`src/rtl/xvc_jtag_shifter_pkg.sv`:
```
// Shared types and helpers for the XVC JTAG shifter.
// Header size, default widths, FSM states and byte-count helper.
package xvc_pkg;

   localparam int DEF_ADDR_W = 8;
   localparam int DEF_LEN_W  = 9;
   localparam int HDR_BYTES  = 4;

   typedef enum logic [2:0] {
      S_IDLE,
      S_HDR,
      S_CHECK,
      S_LOAD,
      S_SHIFT,
      S_STORE,
      S_COMMIT,
      S_DROP
   } state_t;

   function automatic logic [29:0] nbytes(
      input logic [31:0] n
   );
      return {1'b0, n[31:3]} + {29'd0, |n[2:0]};
   endfunction

endpackage

```
`src/rtl/xvc_jtag_shifter_if.sv`:
```
// Packet-buffer read side and result-buffer write side.
// master = shifter, slave = buffers.
interface xvc_jtag_shifter_if #(
   parameter int ADDR_W = 8,
   parameter int LEN_W  = 9
);

   logic              in_avail;
   logic [LEN_W-1:0]  in_len;
   logic [ADDR_W-1:0] in_addr;
   logic [7:0]        in_data;
   logic              in_next;
   logic              out_ready;
   logic              out_we;
   logic [ADDR_W-1:0] out_addr;
   logic [7:0]        out_data;
   logic              out_commit;
   logic [LEN_W-1:0]  out_len;

   modport master (
      input  in_avail, in_len, in_data, out_ready,
      output in_addr, in_next,
      output out_we, out_addr, out_data,
      output out_commit, out_len
   );

   modport slave (
      output in_avail, in_len, in_data, out_ready,
      input  in_addr, in_next,
      input  out_we, out_addr, out_data,
      input  out_commit, out_len
   );

endinterface

```
`src/rtl/xvc_jtag_shifter_tck_gen.sv`:
```
// TCK generator: high and low phases of half clocks each.
// rise/fall flag the system-clock edge on which tck toggles.
module jtag_tck_gen (
   input  logic        clock,
   input  logic        reset,
   input  logic        run,
   input  logic [15:0] half,
   output logic        tck,
   output logic        rise,
   output logic        fall
);

   logic [15:0] cnt;
   logic        tick;

   assign tick = run && (cnt == 16'd0);
   assign rise = tick && !tck;
   assign fall = tick && tck;

   // Dropping run parks tck low and rearms an immediate rise.
   always_ff @(posedge clock) begin
      if (!reset || !run) begin
         tck <= 1'b0;
         cnt <= 16'd0;
      end else if (tick) begin
         tck <= !tck;
         cnt <= half - 16'd1;
      end else begin
         cnt <= cnt - 16'd1;
      end
   end

endmodule

```
`src/rtl/xvc_jtag_shifter.sv`:
```
// XVC shift engine: reads one shift: payload, clocks it out
// on JTAG and writes the captured TDO bytes as a result packet.
module xvc_jtag_shifter
   import xvc_pkg::*;
#(
   parameter int ADDR_W    = DEF_ADDR_W,
   parameter int LEN_W     = DEF_LEN_W,
   parameter int MAX_BYTES = 64
) (
   input  logic        clock,
   input  logic        reset,
   input  logic [15:0] tck_half,
   xvc_jtag_shifter_if.master bus,
   output logic        jtag_tck,
   output logic        jtag_tms,
   output logic        jtag_tdi,
   input  logic        jtag_tdo,
   output logic        busy,
   output logic        err_len
);

   state_t            st;
   logic [15:0]       half;
   logic [2:0]        cnt;
   logic [31:0]       nbits;
   logic [LEN_W-1:0]  nb;
   logic [LEN_W-1:0]  idx;
   logic [9:0]        rem;
   logic [3:0]        vbits;
   logic [2:0]        bidx;
   logic [7:0]        tms_b;
   logic [7:0]        tdi_b;
   logic [7:0]        tdo_b;
   logic              run;
   logic              rise;
   logic              fall;
   logic [29:0]       nb_full;
   logic [LEN_W:0]    len_need;
   logic              bad;

   assign run      = (st == S_SHIFT);
   assign nb_full  = nbytes(nbits);
   assign len_need = (LEN_W+1)'(HDR_BYTES)
                   + {nb_full[LEN_W-1:0], 1'b0};
   assign bad      = (nb_full > 30'(MAX_BYTES))
                  || ({1'b0, bus.in_len} != len_need);

   jtag_tck_gen u_tck (
      .clock (clock),
      .reset (reset),
      .run   (run),
      .half  (half),
      .tck   (jtag_tck),
      .rise  (rise),
      .fall  (fall)
   );

   always_ff @(posedge clock) begin
      if (!reset) begin
         st             <= S_IDLE;
         bus.in_addr    <= '0;
         bus.in_next    <= 1'b0;
         bus.out_we     <= 1'b0;
         bus.out_addr   <= '0;
         bus.out_data   <= '0;
         bus.out_commit <= 1'b0;
         bus.out_len    <= '0;
         jtag_tms       <= 1'b1;
         jtag_tdi       <= 1'b0;
         busy           <= 1'b0;
         err_len        <= 1'b0;
         half           <= 16'd1;
         cnt            <= '0;
         nbits          <= '0;
         nb             <= '0;
         idx            <= '0;
         rem            <= '0;
         vbits          <= '0;
         bidx           <= '0;
         tms_b          <= '0;
         tdi_b          <= '0;
         tdo_b          <= '0;
      end else begin
         bus.in_next    <= 1'b0;
         bus.out_we     <= 1'b0;
         bus.out_commit <= 1'b0;
         unique case (st)
            S_IDLE: begin
               if (bus.in_avail && bus.out_ready) begin
                  busy        <= 1'b1;
                  err_len     <= 1'b0;
                  half        <= (tck_half == 16'd0) ? 16'd1 : tck_half;
                  bus.in_addr <= '0;
                  cnt         <= '0;
                  st          <= S_HDR;
               end
            end
            // Byte k arrives two edges after its address is issued.
            S_HDR: begin
               bus.in_addr <= bus.in_addr + ADDR_W'(1);
               cnt         <= cnt + 3'd1;
               if (cnt != 3'd0)
                  nbits <= {bus.in_data, nbits[31:8]};
               if (cnt == 3'd4)
                  st <= S_CHECK;
            end
            S_CHECK: begin
               nb  <= nb_full[LEN_W-1:0];
               rem <= nbits[9:0];
               idx <= '0;
               if (bad) begin
                  st          <= S_DROP;
                  bus.in_next <= 1'b1;
                  err_len     <= 1'b1;
               end else if (nb_full == 30'd0) begin
                  st             <= S_COMMIT;
                  bus.out_commit <= 1'b1;
                  bus.in_next    <= 1'b1;
                  bus.out_len    <= '0;
               end else begin
                  st          <= S_LOAD;
                  cnt         <= '0;
                  bus.in_addr <= ADDR_W'(HDR_BYTES);
               end
            end
            S_DROP: begin
               busy <= 1'b0;
               st   <= S_IDLE;
            end
            S_LOAD: begin
               cnt <= cnt + 3'd1;
               if (cnt == 3'd0)
                  bus.in_addr <= ADDR_W'(HDR_BYTES)
                               + ADDR_W'(nb) + ADDR_W'(idx);
               if (cnt == 3'd1)
                  tms_b <= bus.in_data;
               if (cnt == 3'd2) begin
                  tdi_b    <= bus.in_data;
                  tdo_b    <= '0;
                  bidx     <= '0;
                  vbits    <= (rem >= 10'd8) ? 4'd8 : rem[3:0];
                  jtag_tms <= tms_b[0];
                  jtag_tdi <= bus.in_data[0];
                  st       <= S_SHIFT;
               end
            end
            S_SHIFT: begin
               if (rise) begin
                  tdo_b[bidx] <= jtag_tdo;
                  rem         <= rem - 10'd1;
               end
               if (fall) begin
                  if ({1'b0, bidx} + 4'd1 == vbits) begin
                     st           <= S_STORE;
                     bus.out_we   <= 1'b1;
                     bus.out_addr <= ADDR_W'(idx);
                     bus.out_data <= tdo_b;
                  end else begin
                     bidx     <= bidx + 3'd1;
                     jtag_tms <= tms_b[bidx + 3'd1];
                     jtag_tdi <= tdi_b[bidx + 3'd1];
                  end
               end
            end
            S_STORE: begin
               idx <= idx + LEN_W'(1);
               if (idx + LEN_W'(1) == nb) begin
                  st             <= S_COMMIT;
                  bus.out_commit <= 1'b1;
                  bus.in_next    <= 1'b1;
                  bus.out_len    <= nb;
               end else begin
                  st          <= S_LOAD;
                  cnt         <= '0;
                  bus.in_addr <= ADDR_W'(HDR_BYTES)
                               + ADDR_W'(idx) + ADDR_W'(1);
               end
            end
            S_COMMIT: begin
               busy <= 1'b0;
               st   <= S_IDLE;
            end
            default: st <= S_IDLE;
         endcase
      end
   end

endmodule

```
`src/flat_wrapper.sv`:
```
// flat-port wrapper written by rule: the top's interface ports become plain ports
module xvc_jtag_shifter_flat import xvc_pkg::*;
#(
   parameter int ADDR_W    = DEF_ADDR_W,
   parameter int LEN_W     = DEF_LEN_W,
   parameter int MAX_BYTES = 64
)
  (clock, reset, tck_half, jtag_tck, jtag_tms, jtag_tdi, jtag_tdo, busy, err_len, bus_in_avail, bus_in_len, bus_in_data, bus_out_ready, bus_in_addr, bus_in_next, bus_out_we, bus_out_addr, bus_out_data, bus_out_commit, bus_out_len);
  xvc_jtag_shifter_if #(.ADDR_W(ADDR_W), .LEN_W(LEN_W)) bus_i ();
  input  logic clock;
  input  logic reset;
  input  logic [15:0] tck_half;
  output logic jtag_tck;
  output logic jtag_tms;
  output logic jtag_tdi;
  input  logic jtag_tdo;
  output logic busy;
  output logic err_len;
  input wire logic [$bits(bus_i.in_avail)-1:0] bus_in_avail;
  input wire logic [$bits(bus_i.in_len)-1:0] bus_in_len;
  input wire logic [$bits(bus_i.in_data)-1:0] bus_in_data;
  input wire logic [$bits(bus_i.out_ready)-1:0] bus_out_ready;
  output wire logic [$bits(bus_i.in_addr)-1:0] bus_in_addr;
  output wire logic [$bits(bus_i.in_next)-1:0] bus_in_next;
  output wire logic [$bits(bus_i.out_we)-1:0] bus_out_we;
  output wire logic [$bits(bus_i.out_addr)-1:0] bus_out_addr;
  output wire logic [$bits(bus_i.out_data)-1:0] bus_out_data;
  output wire logic [$bits(bus_i.out_commit)-1:0] bus_out_commit;
  output wire logic [$bits(bus_i.out_len)-1:0] bus_out_len;
  assign bus_i.in_avail = bus_in_avail;
  assign bus_i.in_len = bus_in_len;
  assign bus_i.in_data = bus_in_data;
  assign bus_i.out_ready = bus_out_ready;
  assign bus_in_addr = bus_i.in_addr;
  assign bus_in_next = bus_i.in_next;
  assign bus_out_we = bus_i.out_we;
  assign bus_out_addr = bus_i.out_addr;
  assign bus_out_data = bus_i.out_data;
  assign bus_out_commit = bus_i.out_commit;
  assign bus_out_len = bus_i.out_len;
  xvc_jtag_shifter #(.ADDR_W(ADDR_W), .LEN_W(LEN_W), .MAX_BYTES(MAX_BYTES)) u_core (.clock(clock), .reset(reset), .tck_half(tck_half), .bus(bus_i), .jtag_tck(jtag_tck), .jtag_tms(jtag_tms), .jtag_tdi(jtag_tdi), .jtag_tdo(jtag_tdo), .busy(busy), .err_len(err_len));
endmodule
```
`config.mk`:
```
export PLATFORM = asap7
export DESIGN_NAME = xvc_jtag_shifter_flat
export DESIGN_NICKNAME = d
export VERILOG_FILES = /design/src/rtl/xvc_jtag_shifter_pkg.sv /design/src/rtl/xvc_jtag_shifter_if.sv /design/src/rtl/xvc_jtag_shifter_tck_gen.sv /design/src/rtl/xvc_jtag_shifter.sv /design/src/flat_wrapper.sv
export SDC_FILE = /design/constraint.sdc
export NUM_CORES = 1
export LEC_CHECK = 0
export BUFFER_PORTS_ARGS = -buffer_cell BUFx2_ASAP7_75t_R
export CORE_MARGIN = 3
export CORE_UTILIZATION = 61
export CORNER = BC
export CTS_CLUSTER_DIAMETER = 30
export DETAILED_ROUTE_END_ITERATION = 16
export HOLD_SLACK_MARGIN = 6.0
export PLACE_DENSITY = 0.79
export SLEW_MARGIN = 10
export SYNTH_ARGS = -nofsm -noshare
export SYNTH_HDL_FRONTEND = slang
export SYNTH_SLANG_ARGS = --single-unit
```
`constraint.sdc`:
```
# times in ps, capacitances in fF
create_clock -name clock -period 393 [get_ports clock]
set_clock_uncertainty 20 [all_clocks]
set_input_delay 0 -clock clock [delete_from_list [all_inputs] [get_ports clock]]
set_output_delay 0 -clock clock [all_outputs]
set_load 1 [all_outputs]
```
`asap7_excerpts/config.mk`:
```
# Some lines of asap7/config.mk
# The design's config.mk overrides what is set with ?=.
export DONT_USE_CELLS          = *x1p*_ASAP7* *xp*_ASAP7*
export DONT_USE_CELLS          += SDF* ICG*
export IO_PLACER_H             ?= M4
export IO_PLACER_V             ?= M5
export MIN_ROUTING_LAYER       ?= M2
export MIN_CLK_ROUTING_LAYER   ?= M4
export MAX_ROUTING_LAYER       ?= M7
```
`asap7_excerpts/tech.lef`:
```
# Some lines of asap7/lef/asap7_tech_1x_201209.lef
LAYER M2
  TYPE ROUTING ;
  DIRECTION HORIZONTAL ;
  WIDTH 0.018 ;
  PITCH 0.045 0.036 ;
END M2
LAYER M3
  TYPE ROUTING ;
  DIRECTION VERTICAL ;
  PITCH 0.036 ;
  WIDTH 0.018 ;
END M3
LAYER M4
  TYPE ROUTING ;
  DIRECTION HORIZONTAL ;
  PITCH 0.048 ;
  WIDTH 0.024 ;
END M4
LAYER M5
  TYPE ROUTING ;
  DIRECTION VERTICAL ;
  PITCH 0.048 ;
  WIDTH 0.024 ;
END M5
LAYER M6
  TYPE ROUTING ;
  DIRECTION HORIZONTAL ;
  PITCH 0.064 ;
  WIDTH 0.032 ;
END M6
LAYER M7
  TYPE ROUTING ;
  DIRECTION VERTICAL ;
  PITCH 0.064 ;
  WIDTH 0.032 ;
  TYPE ROUTING ;
  DIRECTION VERTICAL ;
END M7
# Some lines of asap7/lef/asap7sc7p5t_28_R_1x_220121a.lef
SITE asap7sc7p5t
  CLASS CORE ;
  SIZE 0.054 BY 0.270 ;
END asap7sc7p5t
```
`asap7_excerpts/setRC.tcl`:
```
# Some lines of asap7/setRC.tcl
# Resistance in kohm and capacitance in fF, per um of wire. Final timing uses extracted values instead.
set_layer_rc -layer M2 -resistance 4.62311E-02 -capacitance 1.84542E-01
set_layer_rc -layer M3 -resistance 3.63251E-02 -capacitance 1.53955E-01
set_layer_rc -layer M4 -resistance 2.03083E-02 -capacitance 1.89434E-01
set_layer_rc -layer M5 -resistance 1.93005E-02 -capacitance 1.71593E-01
set_layer_rc -layer M6 -resistance 1.18619E-02 -capacitance 1.76146E-01
set_layer_rc -layer M7 -resistance 1.25311E-02 -capacitance 1.47030E-01
set_wire_rc -signal -resistance 3.23151E-02 -capacitance 1.73323E-01
set_wire_rc -clock -resistance 5.13971E-02 -capacitance 1.44549E-01
```
`asap7_excerpts/cells.lib`:
```
/* Excerpt of the cell library that the flow read, with its values unchanged. It holds, for a
   selection of cell families, the type with the most instances after synthesis of run 1. Some cells
   of the worst setup path after synthesis of run 1 are included. Delay tables are given for some
   arcs of that path, cut to the rows and columns near its slews and loads. Where several tables fit
   an arc's edges, the slowest sets its delay; tables that set no delay on this path are left out.
   The other tables are samples, cut to their first index points. All files have the units and
   conditions of the first. Other cells, attributes and tables are omitted. */
/* asap7/lib/NLDM/asap7sc7p5t_AO_RVT_FF_nldm_211120.lib.gz */
library (asap7sc7p5t_AO_RVT_FF_nldm_211120) {
  delay_model : table_lookup;
  capacitive_load_unit (1,ff);
  leakage_power_unit : "1pW";
  time_unit : "1ps";
  voltage_unit : "1V";
  input_threshold_pct_fall : 50;
  input_threshold_pct_rise : 50;
  nom_temperature : 0;
  nom_voltage : 0.77;
  output_threshold_pct_fall : 50;
  output_threshold_pct_rise : 50;
  slew_lower_threshold_pct_fall : 10;
  slew_lower_threshold_pct_rise : 10;
  slew_upper_threshold_pct_fall : 90;
  slew_upper_threshold_pct_rise : 90;
  operating_conditions (PVT_0P77V_0C) {
    process : 1;
    temperature : 0;
    voltage : 0.77;
  }
  lu_table_template (delay_template_7x7_x1) {
    variable_1 : input_net_transition;
    variable_2 : total_output_net_capacitance;
  }
  cell (AO32x1_ASAP7_75t_R) {
    area : 0.11664;
    pin (Y) {
      direction : output;
      function : "(A1 * A2 * A3) + (B1 * B2)";
      timing () {
        related_pin : "A3";
        timing_sense : positive_unate;
        timing_type : combinational;
        when : "(A1 * A2 * B1 * !B2)";
        cell_fall (delay_template_7x7_x1) {
          index_1 ("10, 20");
          index_2 ("0.72, 1.44");
          values ( \
            "22.9858, 25.4616", \
            "25.3954, 27.8719" \
          );
        }
      }
    }
    pin (A1) {
      direction : input;
      capacitance : 0.555933;
      rise_capacitance : 0.551033;
      fall_capacitance : 0.555933;
    }
    pin (A2) {
      direction : input;
      capacitance : 0.469737;
      rise_capacitance : 0.469737;
      fall_capacitance : 0.466388;
    }
    pin (A3) {
      direction : input;
      capacitance : 0.517448;
      rise_capacitance : 0.517448;
      fall_capacitance : 0.513832;
    }
    pin (B1) {
      direction : input;
      capacitance : 0.485909;
      rise_capacitance : 0.485159;
      fall_capacitance : 0.485909;
    }
    pin (B2) {
      direction : input;
      capacitance : 0.443089;
      rise_capacitance : 0.443089;
      fall_capacitance : 0.437955;
    }
  }
}
/* asap7/lib/NLDM/asap7sc7p5t_INVBUF_RVT_FF_nldm_220122.lib.gz */
library (asap7sc7p5t_INVBUF_RVT_FF_nldm_211120) {
  lu_table_template (delay_template_7x7_x1) {
    variable_1 : input_net_transition;
    variable_2 : total_output_net_capacitance;
  }
  cell (BUFx6f_ASAP7_75t_R) {
    area : 0.1458;
    pin (Y) {
      direction : output;
      function : "A";
      timing () {
        related_pin : "A";
        timing_sense : positive_unate;
        timing_type : combinational;
        cell_fall (delay_template_7x7_x1) {
          index_1 ("5, 10, 20, 40");
          index_2 ("2.88, 5.76, 11.52");
          values ( \
            "11.6621, 13.293, 16.0337", \
            "13.3651, 14.9841, 17.745", \
            "16.4406, 18.0847, 20.795", \
            "20.8547, 22.59, 25.426" \
          );
        }
      }
    }
    pin (A) {
      direction : input;
      capacitance : 1.33316;
      rise_capacitance : 1.33316;
      fall_capacitance : 1.32962;
    }
  }
  cell (INVx1_ASAP7_75t_R) {
    area : 0.04374;
    leakage_power () {
      value : 32.6162;
    }
    pin (Y) {
      direction : output;
      function : "!A";
    }
    pin (A) {
      direction : input;
      capacitance : 0.683716;
      rise_capacitance : 0.683678;
      fall_capacitance : 0.683716;
    }
  }
}
/* asap7/lib/NLDM/asap7sc7p5t_OA_RVT_FF_nldm_211120.lib.gz */
library (asap7sc7p5t_OA_RVT_FF_nldm_211120) {
  lu_table_template (delay_template_7x7_x1) {
    variable_1 : input_net_transition;
    variable_2 : total_output_net_capacitance;
  }
  cell (OA211x2_ASAP7_75t_R) {
    area : 0.11664;
    leakage_power () {
      value : 109.87;
    }
    pin (Y) {
      direction : output;
      function : "(A1 * B * C) + (A2 * B * C)";
      timing () {
        related_pin : "B";
        timing_sense : positive_unate;
        timing_type : combinational;
        when : "(A1 * A2 * C)";
        cell_fall (delay_template_7x7_x1) {
          index_1 ("5, 10");
          index_2 ("1.44, 2.88");
          values ( \
            "25.5709, 28.4498", \
            "27.1545, 30.0301" \
          );
        }
      }
    }
    pin (A1) {
      direction : input;
      capacitance : 0.541166;
      rise_capacitance : 0.536639;
      fall_capacitance : 0.541166;
    }
    pin (A2) {
      direction : input;
      capacitance : 0.570419;
      rise_capacitance : 0.570067;
      fall_capacitance : 0.570419;
    }
    pin (B) {
      direction : input;
      capacitance : 0.437017;
      rise_capacitance : 0.437017;
      fall_capacitance : 0.430291;
    }
    pin (C) {
      direction : input;
      capacitance : 0.447261;
      rise_capacitance : 0.447261;
      fall_capacitance : 0.439142;
    }
  }
}
/* asap7/lib/NLDM/asap7sc7p5t_SIMPLE_RVT_FF_nldm_211120.lib.gz */
library (asap7sc7p5t_SIMPLE_RVT_FF_nldm_250407) {
  lu_table_template (delay_template_7x7) {
    variable_1 : input_net_transition;
    variable_2 : total_output_net_capacitance;
  }
  cell (AND4x1_ASAP7_75t_R) {
    area : 0.10206;
    pin (Y) {
      direction : output;
      function : "(A * B * C * D)";
      timing () {
        related_pin : "A";
        timing_sense : positive_unate;
        timing_type : combinational;
        cell_fall (delay_template_7x7) {
          index_1 ("10, 20");
          index_2 ("0.72, 1.44");
          values ( \
            "12.0153, 13.9315", \
            "14.4995, 16.4886" \
          );
        }
      }
    }
    pin (A) {
      direction : input;
      capacitance : 0.65759;
      rise_capacitance : 0.656388;
      fall_capacitance : 0.65759;
    }
    pin (B) {
      direction : input;
      capacitance : 0.613859;
      rise_capacitance : 0.613859;
      fall_capacitance : 0.603316;
    }
    pin (C) {
      direction : input;
      capacitance : 0.612111;
      rise_capacitance : 0.612111;
      fall_capacitance : 0.600632;
    }
    pin (D) {
      direction : input;
      capacitance : 0.630056;
      rise_capacitance : 0.630056;
      fall_capacitance : 0.617848;
    }
  }
  cell (NAND2x1_ASAP7_75t_R) {
    area : 0.08748;
    cell_leakage_power : 73.0228;
    leakage_power () {
      value : 73.0228;
    }
    pin (Y) {
      direction : output;
      function : "(!A) + (!B)";
    }
    pin (A) {
      direction : input;
      capacitance : 1.07898;
      rise_capacitance : 1.07898;
      fall_capacitance : 1.04531;
    }
    pin (B) {
      direction : input;
      capacitance : 1.08055;
      rise_capacitance : 1.07894;
      fall_capacitance : 1.08055;
    }
  }
  cell (OR4x1_ASAP7_75t_R) {
    area : 0.10206;
    pin (Y) {
      direction : output;
      function : "(A) + (B) + (C) + (D)";
      timing () {
        related_pin : "A";
        timing_sense : positive_unate;
        timing_type : combinational;
        cell_fall (delay_template_7x7) {
          index_1 ("10, 20, 40");
          index_2 ("1.44, 2.88, 5.76");
          values ( \
            "25.6279, 30.3266, 38.2458", \
            "28.3186, 33.0125, 40.9382", \
            "33.297, 38.0753, 46.0905" \
          );
        }
      }
      timing () {
        related_pin : "B";
        timing_sense : positive_unate;
        timing_type : combinational;
        cell_fall (delay_template_7x7) {
          index_1 ("5, 10, 20");
          index_2 ("0.72, 1.44");
          values ( \
            "23.7375, 26.6206", \
            "24.6858, 27.5613", \
            "26.8262, 29.6945" \
          );
        }
      }
    }
    pin (A) {
      direction : input;
      capacitance : 0.65693;
      rise_capacitance : 0.65693;
      fall_capacitance : 0.65538;
    }
    pin (B) {
      direction : input;
      capacitance : 0.613645;
      rise_capacitance : 0.602144;
      fall_capacitance : 0.613645;
    }
    pin (C) {
      direction : input;
      capacitance : 0.612334;
      rise_capacitance : 0.599666;
      fall_capacitance : 0.612334;
    }
    pin (D) {
      direction : input;
      capacitance : 0.630443;
      rise_capacitance : 0.61667;
      fall_capacitance : 0.630443;
    }
  }
}
/* asap7/lib/NLDM/asap7sc7p5t_SEQ_RVT_FF_nldm_220123.lib */
library (asap7sc7p5t_SEQ_RVT_FF_nldm_220123) {
  lu_table_template (delay_template_7x7) {
    variable_1 : input_net_transition;
    variable_2 : total_output_net_capacitance;
  }
  power_lut_template (passive_power_template_7x1) {
    variable_1 : input_transition_time;
  }
  cell (DFFHQNx1_ASAP7_75t_R) {
    area : 0.2916;
    leakage_power () {
      value : 150.698;
    }
    pin (QN) {
      direction : output;
      function : "IQN";
      timing () {
        related_pin : "CLK";
        timing_sense : non_unate;
        timing_type : rising_edge;
        cell_fall (delay_template_7x7) {
          index_1 ("5, 10");
          index_2 ("2.88, 5.76, 11.52");
          values ( \
            "41.5655, 50.4255, 65.2031", \
            "43.095, 51.954, 66.7169" \
          );
        }
      }
    }
    pin (CLK) {
      direction : input;
      capacitance : 0.52201;
      rise_capacitance : 0.517449;
      fall_capacitance : 0.52201;
      internal_power () {
        when : "(!D * !QN)";
        fall_power (passive_power_template_7x1) {
          index_1 ("5, 10, 20");
          values ( \
            "0.729938, 0.724046, 0.718802" \
          );
        }
      }
    }
    pin (D) {
      direction : input;
      capacitance : 0.62135;
      rise_capacitance : 0.62135;
      fall_capacitance : 0.619256;
    }
    ff (IQN,IQNN) {
      clocked_on : "CLK";
      next_state : "!D";
    }
  }
}
```
Use of the excerpt's cells after synthesis of run 1:

Cells by type
* DFFHQNx1: count 170, total area 49.572 um2
* INVx1: count 138, total area 6.036 um2
* OA211x2: count 120, total area 13.997 um2
* NAND2x1: count 95, total area 8.311 um2
* OR4x1: count 35, total area 3.572 um2
* AND4x1: count 26, total area 2.654 um2
* AO32x1: count 18, total area 2.100 um2
* BUFx6f: count 3, total area 0.437 um2
* types not in the excerpt (31): count 586, total area 59.778 um2
* total: count 1191, total area 146.456 um2

Worst setup path after synthesis of run 1, arc by arc:

OpenSTA, ideal clock, no wires.

* kind: reg2reg
* launch clock arrival: 0.0 ps

Arcs
* DFFHQNx1: arc CLK to QN, transitions rise to fall, input slew 0.0 ps, fanout 5, load capacitance 3.48 fF, arc delay 41.9 ps
* OR5x1: arc E to Y, transitions fall to fall, input slew 27.6 ps, fanout 6, load capacitance 4.46 fF, arc delay 47.7 ps
* OR4x1: arc A to Y, transitions fall to fall, input slew 30.3 ps, fanout 4, load capacitance 2.49 fF, arc delay 34.3 ps
* OR4x1: arc D to Y, transitions fall to fall, input slew 19.1 ps, fanout 4, load capacitance 4.05 fF, arc delay 38.5 ps
* OR4x1: arc D to Y, transitions fall to fall, input slew 26.4 ps, fanout 2, load capacitance 1.59 fF, arc delay 31.9 ps
* AND4x1: arc A to Y, transitions fall to fall, input slew 14.9 ps, fanout 2, load capacitance 1.11 fF, arc delay 14.3 ps
* AND5x1: arc C to Y, transitions fall to fall, input slew 8.2 ps, fanout 3, load capacitance 2.72 fF, arc delay 21.3 ps
* AO32x1: arc A3 to Y, transitions fall to fall, input slew 16.5 ps, fanout 1, load capacitance 1.33 fF, arc delay 26.6 ps
* BUFx6f: arc A to Y, transitions fall to fall, input slew 11.7 ps, fanout 8, load capacitance 5.62 fF, arc delay 15.4 ps
* BUFx6f: arc A to Y, transitions fall to fall, input slew 8.3 ps, fanout 10, load capacitance 6.26 fF, arc delay 14.6 ps
* OR4x1: arc B to Y, transitions fall to fall, input slew 8.7 ps, fanout 1, load capacitance 0.43 fF, arc delay 23.3 ps
* OA211x2: arc B to Y, transitions fall to fall, input slew 8.7 ps, fanout 1, load capacitance 0.62 fF, arc delay 25.1 ps

* arrival: 335.0 ps
* required time: 362.9 ps
* setup slack: 27.9 ps

==> results of run 1 <==
## tightest hold or removal path: stages
cell and delay, ps:
BUFx2 10, BUFx2 12, BUFx2 12, BUFx2 14, INVx1 39, AOI21x1 12
## Yosys cell counts, drive strengths merged (23+ instances only)
| library cell | n | area, sq um |
|---|---|---|
| DFFHQN | 170 | 49.6 |
| INV | 138 | 6.04 |
| OA211 | 120 | 14.0 |
| NAND2 | 95 | 8.31 |
| AO21 | 89 | 7.79 |
| BUF | 85 | 6.50 |
| OA21 | 57 | 5.82 |
| OR3 | 56 | 4.90 |
| AND2 | 53 | 4.64 |
| AND3 | 43 | 3.76 |
| XNOR2 | 43 | 6.91 |
| NOR2 | 39 | 3.41 |
| OR4 | 35 | 3.57 |
| AND4 | 26 | 2.65 |
| OR2 | 23 | 2.01 |
## worst min-delay path by stage
stage,cells after the start,from,slack (ps),end
final,6,reset,9,u_core.tdo_b[0]
after global routing,8,tck_half[8],9,u_core.half[8]
after CTS,8,tck_half[9],7,u_core.half[9]
after detailed placement,2,tck_half[6],4,u_core.half[6]
after global placement,2,tck_half[9],4,u_core.half[9]
after floorplan,2,reset,-9,u_core.idx[0]
## stage by stage
stage	util (%)	setup slack [ps]	hold WS (ps)	total power, uW
6_report	73.3	16.6	9.03	2960
5_1_grt	73.3	12.5	8.74	3020
4_1_cts	73.3	23.4	6.67	2930
3_5_place_dp	65.3	21.8	3.59	2200
3_3_place_gp	65.3	25.1	3.52	2190
2_1_floorplan	-	27.9	-9.30	2090
## logic make-up (layout without fill, tap and decap cells)
group | count (synthesis) | after routing
flops | 170 | 170
simple gates | 392 | 392
compound gates | 340 | 340
buf+inv | 223 | 453
fa+ha+maj | 5 | 5
xor+xnor | 61 | 61
## layout make-up
cell class / instances / area (sq um)
sequential: 170 / 49.6
clock inverter: 3 / 0.510
multi-input combinational: 798 / 84.3
tap: 112 / 3.27
timing repair buffer: 283 / 21.3
fill: 1104 / 62.4
clock buffer: 29 / 6.08
inverter: 138 / 6.04
## metal layers
| layer | GRT usage [%] | vias to the layer above |
|---|---|---|
| M1 | - | 4586 |
| M2 | 19.0 | 6432 |
| M3 | 19.6 | 855 |
| M4 | 1.68 | 134 |
| M5 | 2.90 | 0 |
| M6 | 0 | 0 |
| M7 | 0 | - |
## power breakdown
part,switching (uW),internal (uW)
Clock,264,435
Sequential,85.2,802
Combinational,685,686
Total,1030,1920
## state kept, by name, indices dropped and copies added (netlist names), 4 cells and up
signal	cells
u_core.u_tck.cnt	16
u_core.nbits	32
u_core.bus.out_data	8
u_core.tms_b	8
u_core.rem	10
u_core.bus.out_addr	8
u_core.tdo_b	8
u_core.bus.out_len	9
u_core.bus.in_addr	8
u_core.vbits	4
u_core.half	16
u_core.tdi_b	8
u_core.nb	9
u_core.idx	9
==> flow_summary.json, run 1 <==
{
  "worstSetupEndpoint": "u_core.bus.out_len[5]",
  "clk_latency_ps": 65,
  "worst_pin_slew_ps": 133,
  "synth_flop_cell": "DFFHQNx1",
  "cp_data_arrival_time_ps": 416,
  "grt_use_total_pct": 8.97,
  "cp.buffers_inverters": 1,
  "routabilityCongestion": 0.575,
  "crit_required_ps": 432,
  "hold_viol": 0,
  "maxSlewViolCount": 0,
  "postCtsSetupRepairBufs": 0,
  "worstSetupPathType": "reg -> reg",
  "ys_warn_count": 1,
  "dp_cells": 1335,
  "grt_pass1_wl_mm": 5.49,
  "rows": 56,
  "drive_above_1_share_pct": 44.8,
  "syn_inst": 1191,
  "viasPerCell": 7.83,
  "period_share_pct": 95.8,
  "synth_seq_area_share_pct": 33.8,
  "final_nets": 1450,
  "peakVddDrop_uv": 8530,
  "synth-xor-area-share_pct": 6.69,
  "core_area_sq_um": 234,
  "root_buffer": "BUFx4",
  "path_delay_family": "simple AND/OR/NAND/NOR gates",
  "ys_ff_latch": 170,
  "wl_m4_microns": 352,
  "cts_tree": "done",
  "top_layer": "M5",
  "ant_nets": 0,
  "area_growth_pct": 16.8,
  "grt_pass1_vias": 10881,
  "path_cells": "OR5x1, OR4x1, OR4x1, OR4x1, AOI221x1, AND4x1, AOI21x1, BUFx3, OA21x2, OA21x2",
  "clk_path_buf_depth": 2,
  "placed_area_sq_um": 152,
  "fmax_ghz": 2.66,
  "reg2reg_to": "u_core.bus.out_len[5]",
  "status": "complete, no violations",
  "hpwl_mm": 2.27,
  "synth_area_per_cell_sq_um": 0.123,
  "crit_cells": 10,
  "clkSinkCount": 170,
  "synthesis.nets": 1233,
  "hold_path_class": "in -> reg",
  "n_antenna_cell": 0,
  "dieArea_sq_um": 462,
  "r2r_start": "u_core.nbits[14]",
  "synth_area_sq_um": 146,
  "synth_comb_area_leader": "compound AO/OA/AOI/OAI gates",
  "relSlewSlack_pct": 58.5,
  "yosysUniqueCellTypes": 39,
  "grt_max_degree": 81,
  "fin_tns_setup_ps": 0,
  "cts-resized-gates": 0,
  "postCtsHoldBufs": 166,
  "m2_length_mm": 1.18,
  "die_y_microns": 21.5,
  "worstRegToRegCells": 10,
  "wl_m3_mm": 1.84,
  "layout.cells.non_filler": 1533,
  "cp-end-kind": "flop",
  "critical-path-max-stage-delay_ps": 48,
  "synth-compound-area-share_pct": 25.5,
  "first_pass_iters": 4,
  "htreeDepth": 4,
  "die_x_microns": 21.5,
  "finalCriticalPeriod_ps": 376,
  "wire_per_inst_microns": 2.30,
  "io_buffer_count": 78,
  "wl_mm": 3.53,
  "synthArstFlopShare_pct": 0,
  "clk_pin_slew_ps": 16,
  "vias": 12007,
  "start_util_pct": 62.7,
  "cp-start-kind": "flop",
  "layout_commonest_cell": "BUFx2",
  "drv_cap": 0,
  "reg2reg_setup_slack_ps": 17,
  "p_leak_uw": 0.121,
  "io_pins": 79,
  "rsz0062_at_grt": "false",
  "setup_viol": 0,
  "cpMaxStageDelayCell": "DFFHQNx1",
  "cp_common_cell": "OR4x1",
  "drc": 0,
  "cts_buffers": 17,
  "powerDensity_nw_per_um2": 17300,
  "synth-simple-area-share_pct": 24.7,
  "drt_iter0_drc": 436,
  "layout_common_cells": "BUFx2, DFFHQNx1, INVx1",
  "final_cell_area_sq_um": 171,
  "synth-adder-area-share_pct": 0.647,
  "crit_start": "u_core.nbits[14]",
  "grt-ovfl-total": 0,
  "cp_max_fo": 20
}
(Power assumes the default switching activity.)
==> run 2: changes to the inputs <==
- CORE_UTILIZATION: 61 -> 62
- CTS_BUF_LIST: unset -> BUFx8_ASAP7_75t_R
- PLACE_DENSITY: 0.79 -> 0.8
==> run 2 against run 1 <==
- non-clock buffer count decreased by 24
- critical path depth unchanged
- cell area decreased by 2.0%
- global-route usage decreased by 0.23 points
- sequential power about the same
- clock-buffer cell count decreased by 9
- largest cell class unchanged
- largest power group unchanged
==> flow_summary.json, run 2 (same netlist as run 1, synthesis figures left out) <==
{
  "grt_pass1_wl_mm": 5.32,
  "grt_max_degree": 124,
  "clk_path_buf_depth": 2,
  "status": "complete, no violations",
  "drv_cap": 0,
  "cp_max_fo": 20,
  "fillCellCount": 1137,
  "core_area_sq_um": 232,
  "root_buffer": "BUFx8",
  "drive_above_1_share_pct": 43.7,
  "relSlewSlack_pct": 41.3,
  "cts-resized-gates": 0,
  "ant_nets": 0,
  "post-route-util_pct": 72.3,
  "maxSlewViolCount": 0,
  "fin_tns_setup_ps": 0,
  "first_pass_iters": 4,
  "fmax_ghz": 2.69,
  "routabilityCongestion": 0.580,
  "peakVddDrop_uv": 8460,
  "cp_data_arrival_time_ps": 397,
  "wire_per_inst_microns": 2.25,
  "rsz0062_at_grt": "false",
  "hold_viol": 0,
  "die_x_microns": 21.4,
  "io_pins": 79,
  "layout_common_cells": "BUFx2, DFFHQNx1, INVx1",
  "largest_reg_flops": 32,
  "start_util_pct": 63.2,
  "die_y_microns": 21.4,
  "finalCriticalPeriod_ps": 372,
  "reg_top3": "u_core.nbits x32, u_core.half x16, u_core.u_tck.cnt x16",
  "hold_path_class": "in -> reg",
  "p_leak_uw": 0.118,
  "grt_pass1_vias": 10582,
  "area_growth_pct": 14.5,
  "postCtsHoldBufs": 141,
  "layout_commonest_cell": "BUFx2",
  "setup_viol": 0,
  "postCtsSetupRepairBufs": 0,
  "min-delay-start": "tck_half[1]",
  "cp-end-kind": "flop",
  "rows": 56,
  "clk_latency_ps": 50,
  "powerDensity_nw_per_um2": 16500,
  "reg2reg_to": "u_core.st[0]",
  "crit_required_ps": 419,
  "drt_iter0_drc": 396,
  "dieArea_sq_um": 457,
  "worst_pin_slew_ps": 188,
  "reg2reg_setup_slack_ps": 21,
  "viasPerCell": 7.80,
  "io_buffer_count": 78,
  "r2r_start": "u_core.nbits[10]",
  "grt_use_total_pct": 8.74,
  "drc": 0,
  "final_nets": 1426,
  "cts_buffers": 17,
  "grt-ovfl-total": 0,
  "power_uw": 2770,
  "worstSetupPathType": "reg -> reg",
  "final_cell_area_sq_um": 168,
  "period_share_pct": 94.6,
  "hpwl_mm": 2.25,
  "htreeDepth": 4,
  "n_antenna_cell": 0,
  "clk_pin_slew_ps": 17,
  "cts_tree": "done",
  "hold_end": "u_core.half[1]",
  "worstRegToRegCells": 10,
  "regMostFlops": "u_core.nbits",
  "wl_mm": 3.40,
  "cp-start-kind": "flop",
  "placed_area_sq_um": 153,
  "vias": 11764,
  "clkSinkCount": 170,
  "whs_path_depth": 7
}
-- run 2: cell count changes in the layout (fill, tap and decap cells not counted), sizes merged --
cell	change
BUF	-33
INV	+9
-- run 2: stage by stage --
step | hold WS (ps) | setup WS, ps | instances
final | 10.1 | 21.4 | 1509
after global placement | 3.44 | 25.0 | 1336
after floorplan | -9.30 | 27.9 | 1191
after CTS | 6.59 | 27.6 | 1509
after global routing | 9.15 | 16.5 | 1509
after detailed placement | 3.59 | 24.2 | 1336
-- run 2: routing by layer --
layer	track usage [%]	wire [microns]
M7	0	0
M6	0	0
M5	2.83	155
M4	1.89	336
M3	18.2	1720
M2	19.2	1190
-- run 2: area by class of cell --
cell class | instances | area, sq um | share of cell area [%]
inverter | 138 | 6.04 | 3.60
timing repair buffer | 259 | 19.6 | 11.7
sequential | 170 | 49.6 | 29.6
clock inverter | 12 | 1.33 | 0.792
tap | 112 | 3.27 | 1.95
multi-input combinational | 798 | 84.3 | 50.3
clock buffer | 20 | 3.50 | 2.09
-- run 2: worst max-delay path, cell delays in order, from the launching register on --
cell      delay (ps)
DFFHQNx1          43
OR4x1             28
OR4x1             36
BUFx6f            23
OR3x1             28
XNOR2x2           22
AND4x1            24
AND4x1            31
AOI21x1           41
OR4x1             37
OA211x2           26
-- run 2: report_power, final --
part           total [uW]  switching, uW  internal, uW
registers             886           85.8           800
clock network         517            267           250
logic                1370            685           681
-- run 2: worst max path at each step --
stage | start | end | depth (start not counted)
global route | u_core.nbits[14] | u_core.bus.in_addr[1] | 9
floorplan | u_core.nbits[15] | u_core.bus.in_addr[2] | 11
global placement | u_core.nbits[10] | u_core.st[0] | 10
CTS | u_core.nbits[14] | u_core.st[0] | 9
finish | u_core.nbits[10] | u_core.st[0] | 10
detailed placement | u_core.nbits[10] | u_core.bus.in_addr[1] | 10
==> run 3: changes to the inputs <==
- CORE_MARGIN: 3 -> unset
==> run 3 against run 2 <==
- final cell count down 0.40%
- clock-buffer cell count fell by 2
- sequential power up 0.7%
- largest cell class unchanged
- clock power hardly changed
- non-clock buffer count is 6 lower
- worst setup slack got worse by 3.4 ps
- first-iteration DRC count is 18% lower
- register-to-register slack lost 3 ps
- global-route usage grew 4.2 points
==> flow_summary.json, run 3 (same netlist as run 1, synthesis figures left out) <==
{
  "status": "complete, no violations",
  "clk_pin_slew_ps": 17,
  "crit_required_ps": 419,
  "cts-resized-gates": 0,
  "root_buffer": "BUFx8",
  "maxSlewViolCount": 0,
  "cp-end-kind": "flop",
  "first_pass_iters": 4,
  "cpMaxStageDelayCell": "DFFHQNx1",
  "htreeDepth": 4,
  "clkSinkCount": 170,
  "hpwl_mm": 2.09,
  "die_y_microns": 17.4,
  "clk_path_buf_depth": 2,
  "grt-ovfl-total": 0,
  "core_area_sq_um": 232,
  "hold_path_class": "in -> reg",
  "io_pins": 79,
  "vias": 11736,
  "path_delay_family": "simple AND/OR/NAND/NOR gates",
  "powerDensity_nw_per_um2": 16600,
  "regMostFlops": "u_core.nbits",
  "fmax_ghz": 2.67,
  "cp_data_arrival_time_ps": 401,
  "drive_above_1_share_pct": 43.6,
  "dp_cells": 1335,
  "worst_pin_slew_ps": 123,
  "largest_reg_flops": 32,
  "rows": 56,
  "peakVddDrop_uv": 7710,
  "rsz0062_at_grt": "false",
  "critical-path-max-stage-delay_ps": 44,
  "wl_mm": 3.24,
  "die_x_microns": 17.4,
  "wire_per_inst_microns": 2.16,
  "setup_viol": 0,
  "p_leak_uw": 0.117,
  "clk_latency_ps": 52,
  "cp-start-kind": "flop",
  "grt_max_degree": 95,
  "worstSetupPathType": "reg -> reg",
  "drc": 0,
  "cts_buffers": 17,
  "n_antenna_cell": 0,
  "relSlewSlack_pct": 61.5,
  "area_growth_pct": 14.0,
  "layout_common_cells": "BUFx2, DFFHQNx1, INVx1",
  "hold_viol": 0,
  "cp_common_cell": "OR4x1",
  "finalCriticalPeriod_ps": 375,
  "layout.cells.non_filler": 1503,
  "fin_tns_setup_ps": 0,
  "drv_cap": 0,
  "grt_use_total_pct": 12.9,
  "ant_nets": 0,
  "path_cells": "OR4x1, OR4x1, BUFx6f, OR3x1, XNOR2x2, AND4x1, AND4x1, AOI21x1, OR4x1, OA211x2",
  "cp_max_fo": 20,
  "grt_pass1_wl_mm": 5.16,
  "viasPerCell": 7.81,
  "grt_pass1_vias": 10798,
  "cts_tree": "done",
  "period_share_pct": 95.4,
  "io_buffer_count": 78,
  "cp.buffers_inverters": 1,
  "dieArea_sq_um": 302,
  "drt_iter0_drc": 325,
  "reg_top3": "u_core.nbits x32, u_core.half x16, u_core.u_tck.cnt x16",
  "routabilityCongestion": 0.595,
  "final_nets": 1420,
  "layout_commonest_cell": "BUFx2",
  "start_util_pct": 63.2
}
[run 3: changes by cell type in the layout (fill, tap and decap cells not counted)]
cell / change
CKINVDCx6p67: -1
INVx8: +1
INVx2: +1
INVx4: +1
INVx1: -1
INVx3: -2
INVx6: +2
INVx5: +1
BUFx2: -5
BUFx8: -2
BUFx3: -1
[run 3: per-stage QoR]
step / instance area [sq um] / setup slack (ps) / util (%) / hold WS, ps / total power (uW)
floorplan: 146 / 27.9 / - / -9.30 / 2090
global placement: 152 / 22.2 / 65.7 / 3.38 / 2190
detailed placement: 152 / 20.2 / 65.7 / 3.45 / 2200
CTS: 167 / 20.8 / 72.0 / 8.74 / 2740
global route: 167 / 8.58 / 72.0 / 9.95 / 2830
finish: 167 / 18.0 / 72.0 / 10.1 / 2760
[run 3: cell type report]
class	instances	area, sq um
well taps	112	3.27
fillers	1148	65.0
repair buffers	253	19.1
flip-flops and latches	170	49.6
clock inverters	14	1.41
clock buffers	18	3.15
inverters	138	6.04
multi-input cells	798	84.3
[run 3: worst paths after layout]
| path | slack (ps) | to | from | cells past startpoint |
|---|---|---|---|---|
| worst min register to register | 26 | u_core.tdo_b[0] | u_core.tdo_b[0] | 2 |
| worst min-delay path | 10 | u_core.half[13] | tck_half[13] | 7 |
| worst max register to register | 18 | u_core.st[0] | u_core.nbits[10] | 10 |
| worst max-delay path | 18 | u_core.st[0] | u_core.nbits[10] | 10 |
[run 3: worst min-delay path, cell delays in order]
cell	delay, ps
BUFx2	11
BUFx2	12
BUFx2	12
BUFx2	12
BUFx2	13
OA211x2	21
BUFx2	13
[run 3: per-layer routing]
layer	vias up	wire length, microns	track usage [%]
M6	0	0	0
M7	-	0	0
M5	2	97	2.77
M4	110	330	2.76
M2	6297	1130	28.7
M3	801	1690	28.1
M1	4526	-	-
[run 3: timing repair]
action,4_1_cts,5_1_grt
hold endpoints to repair,58,0
hold buffers,136,0
setup buffers,0,0
[run 3: power breakdown]
part,total [uW],switching (uW),internal [uW]
combinational,1360,674,684
sequential,892,91.9,800
clock,515,281,234
total,2760,1050,1720
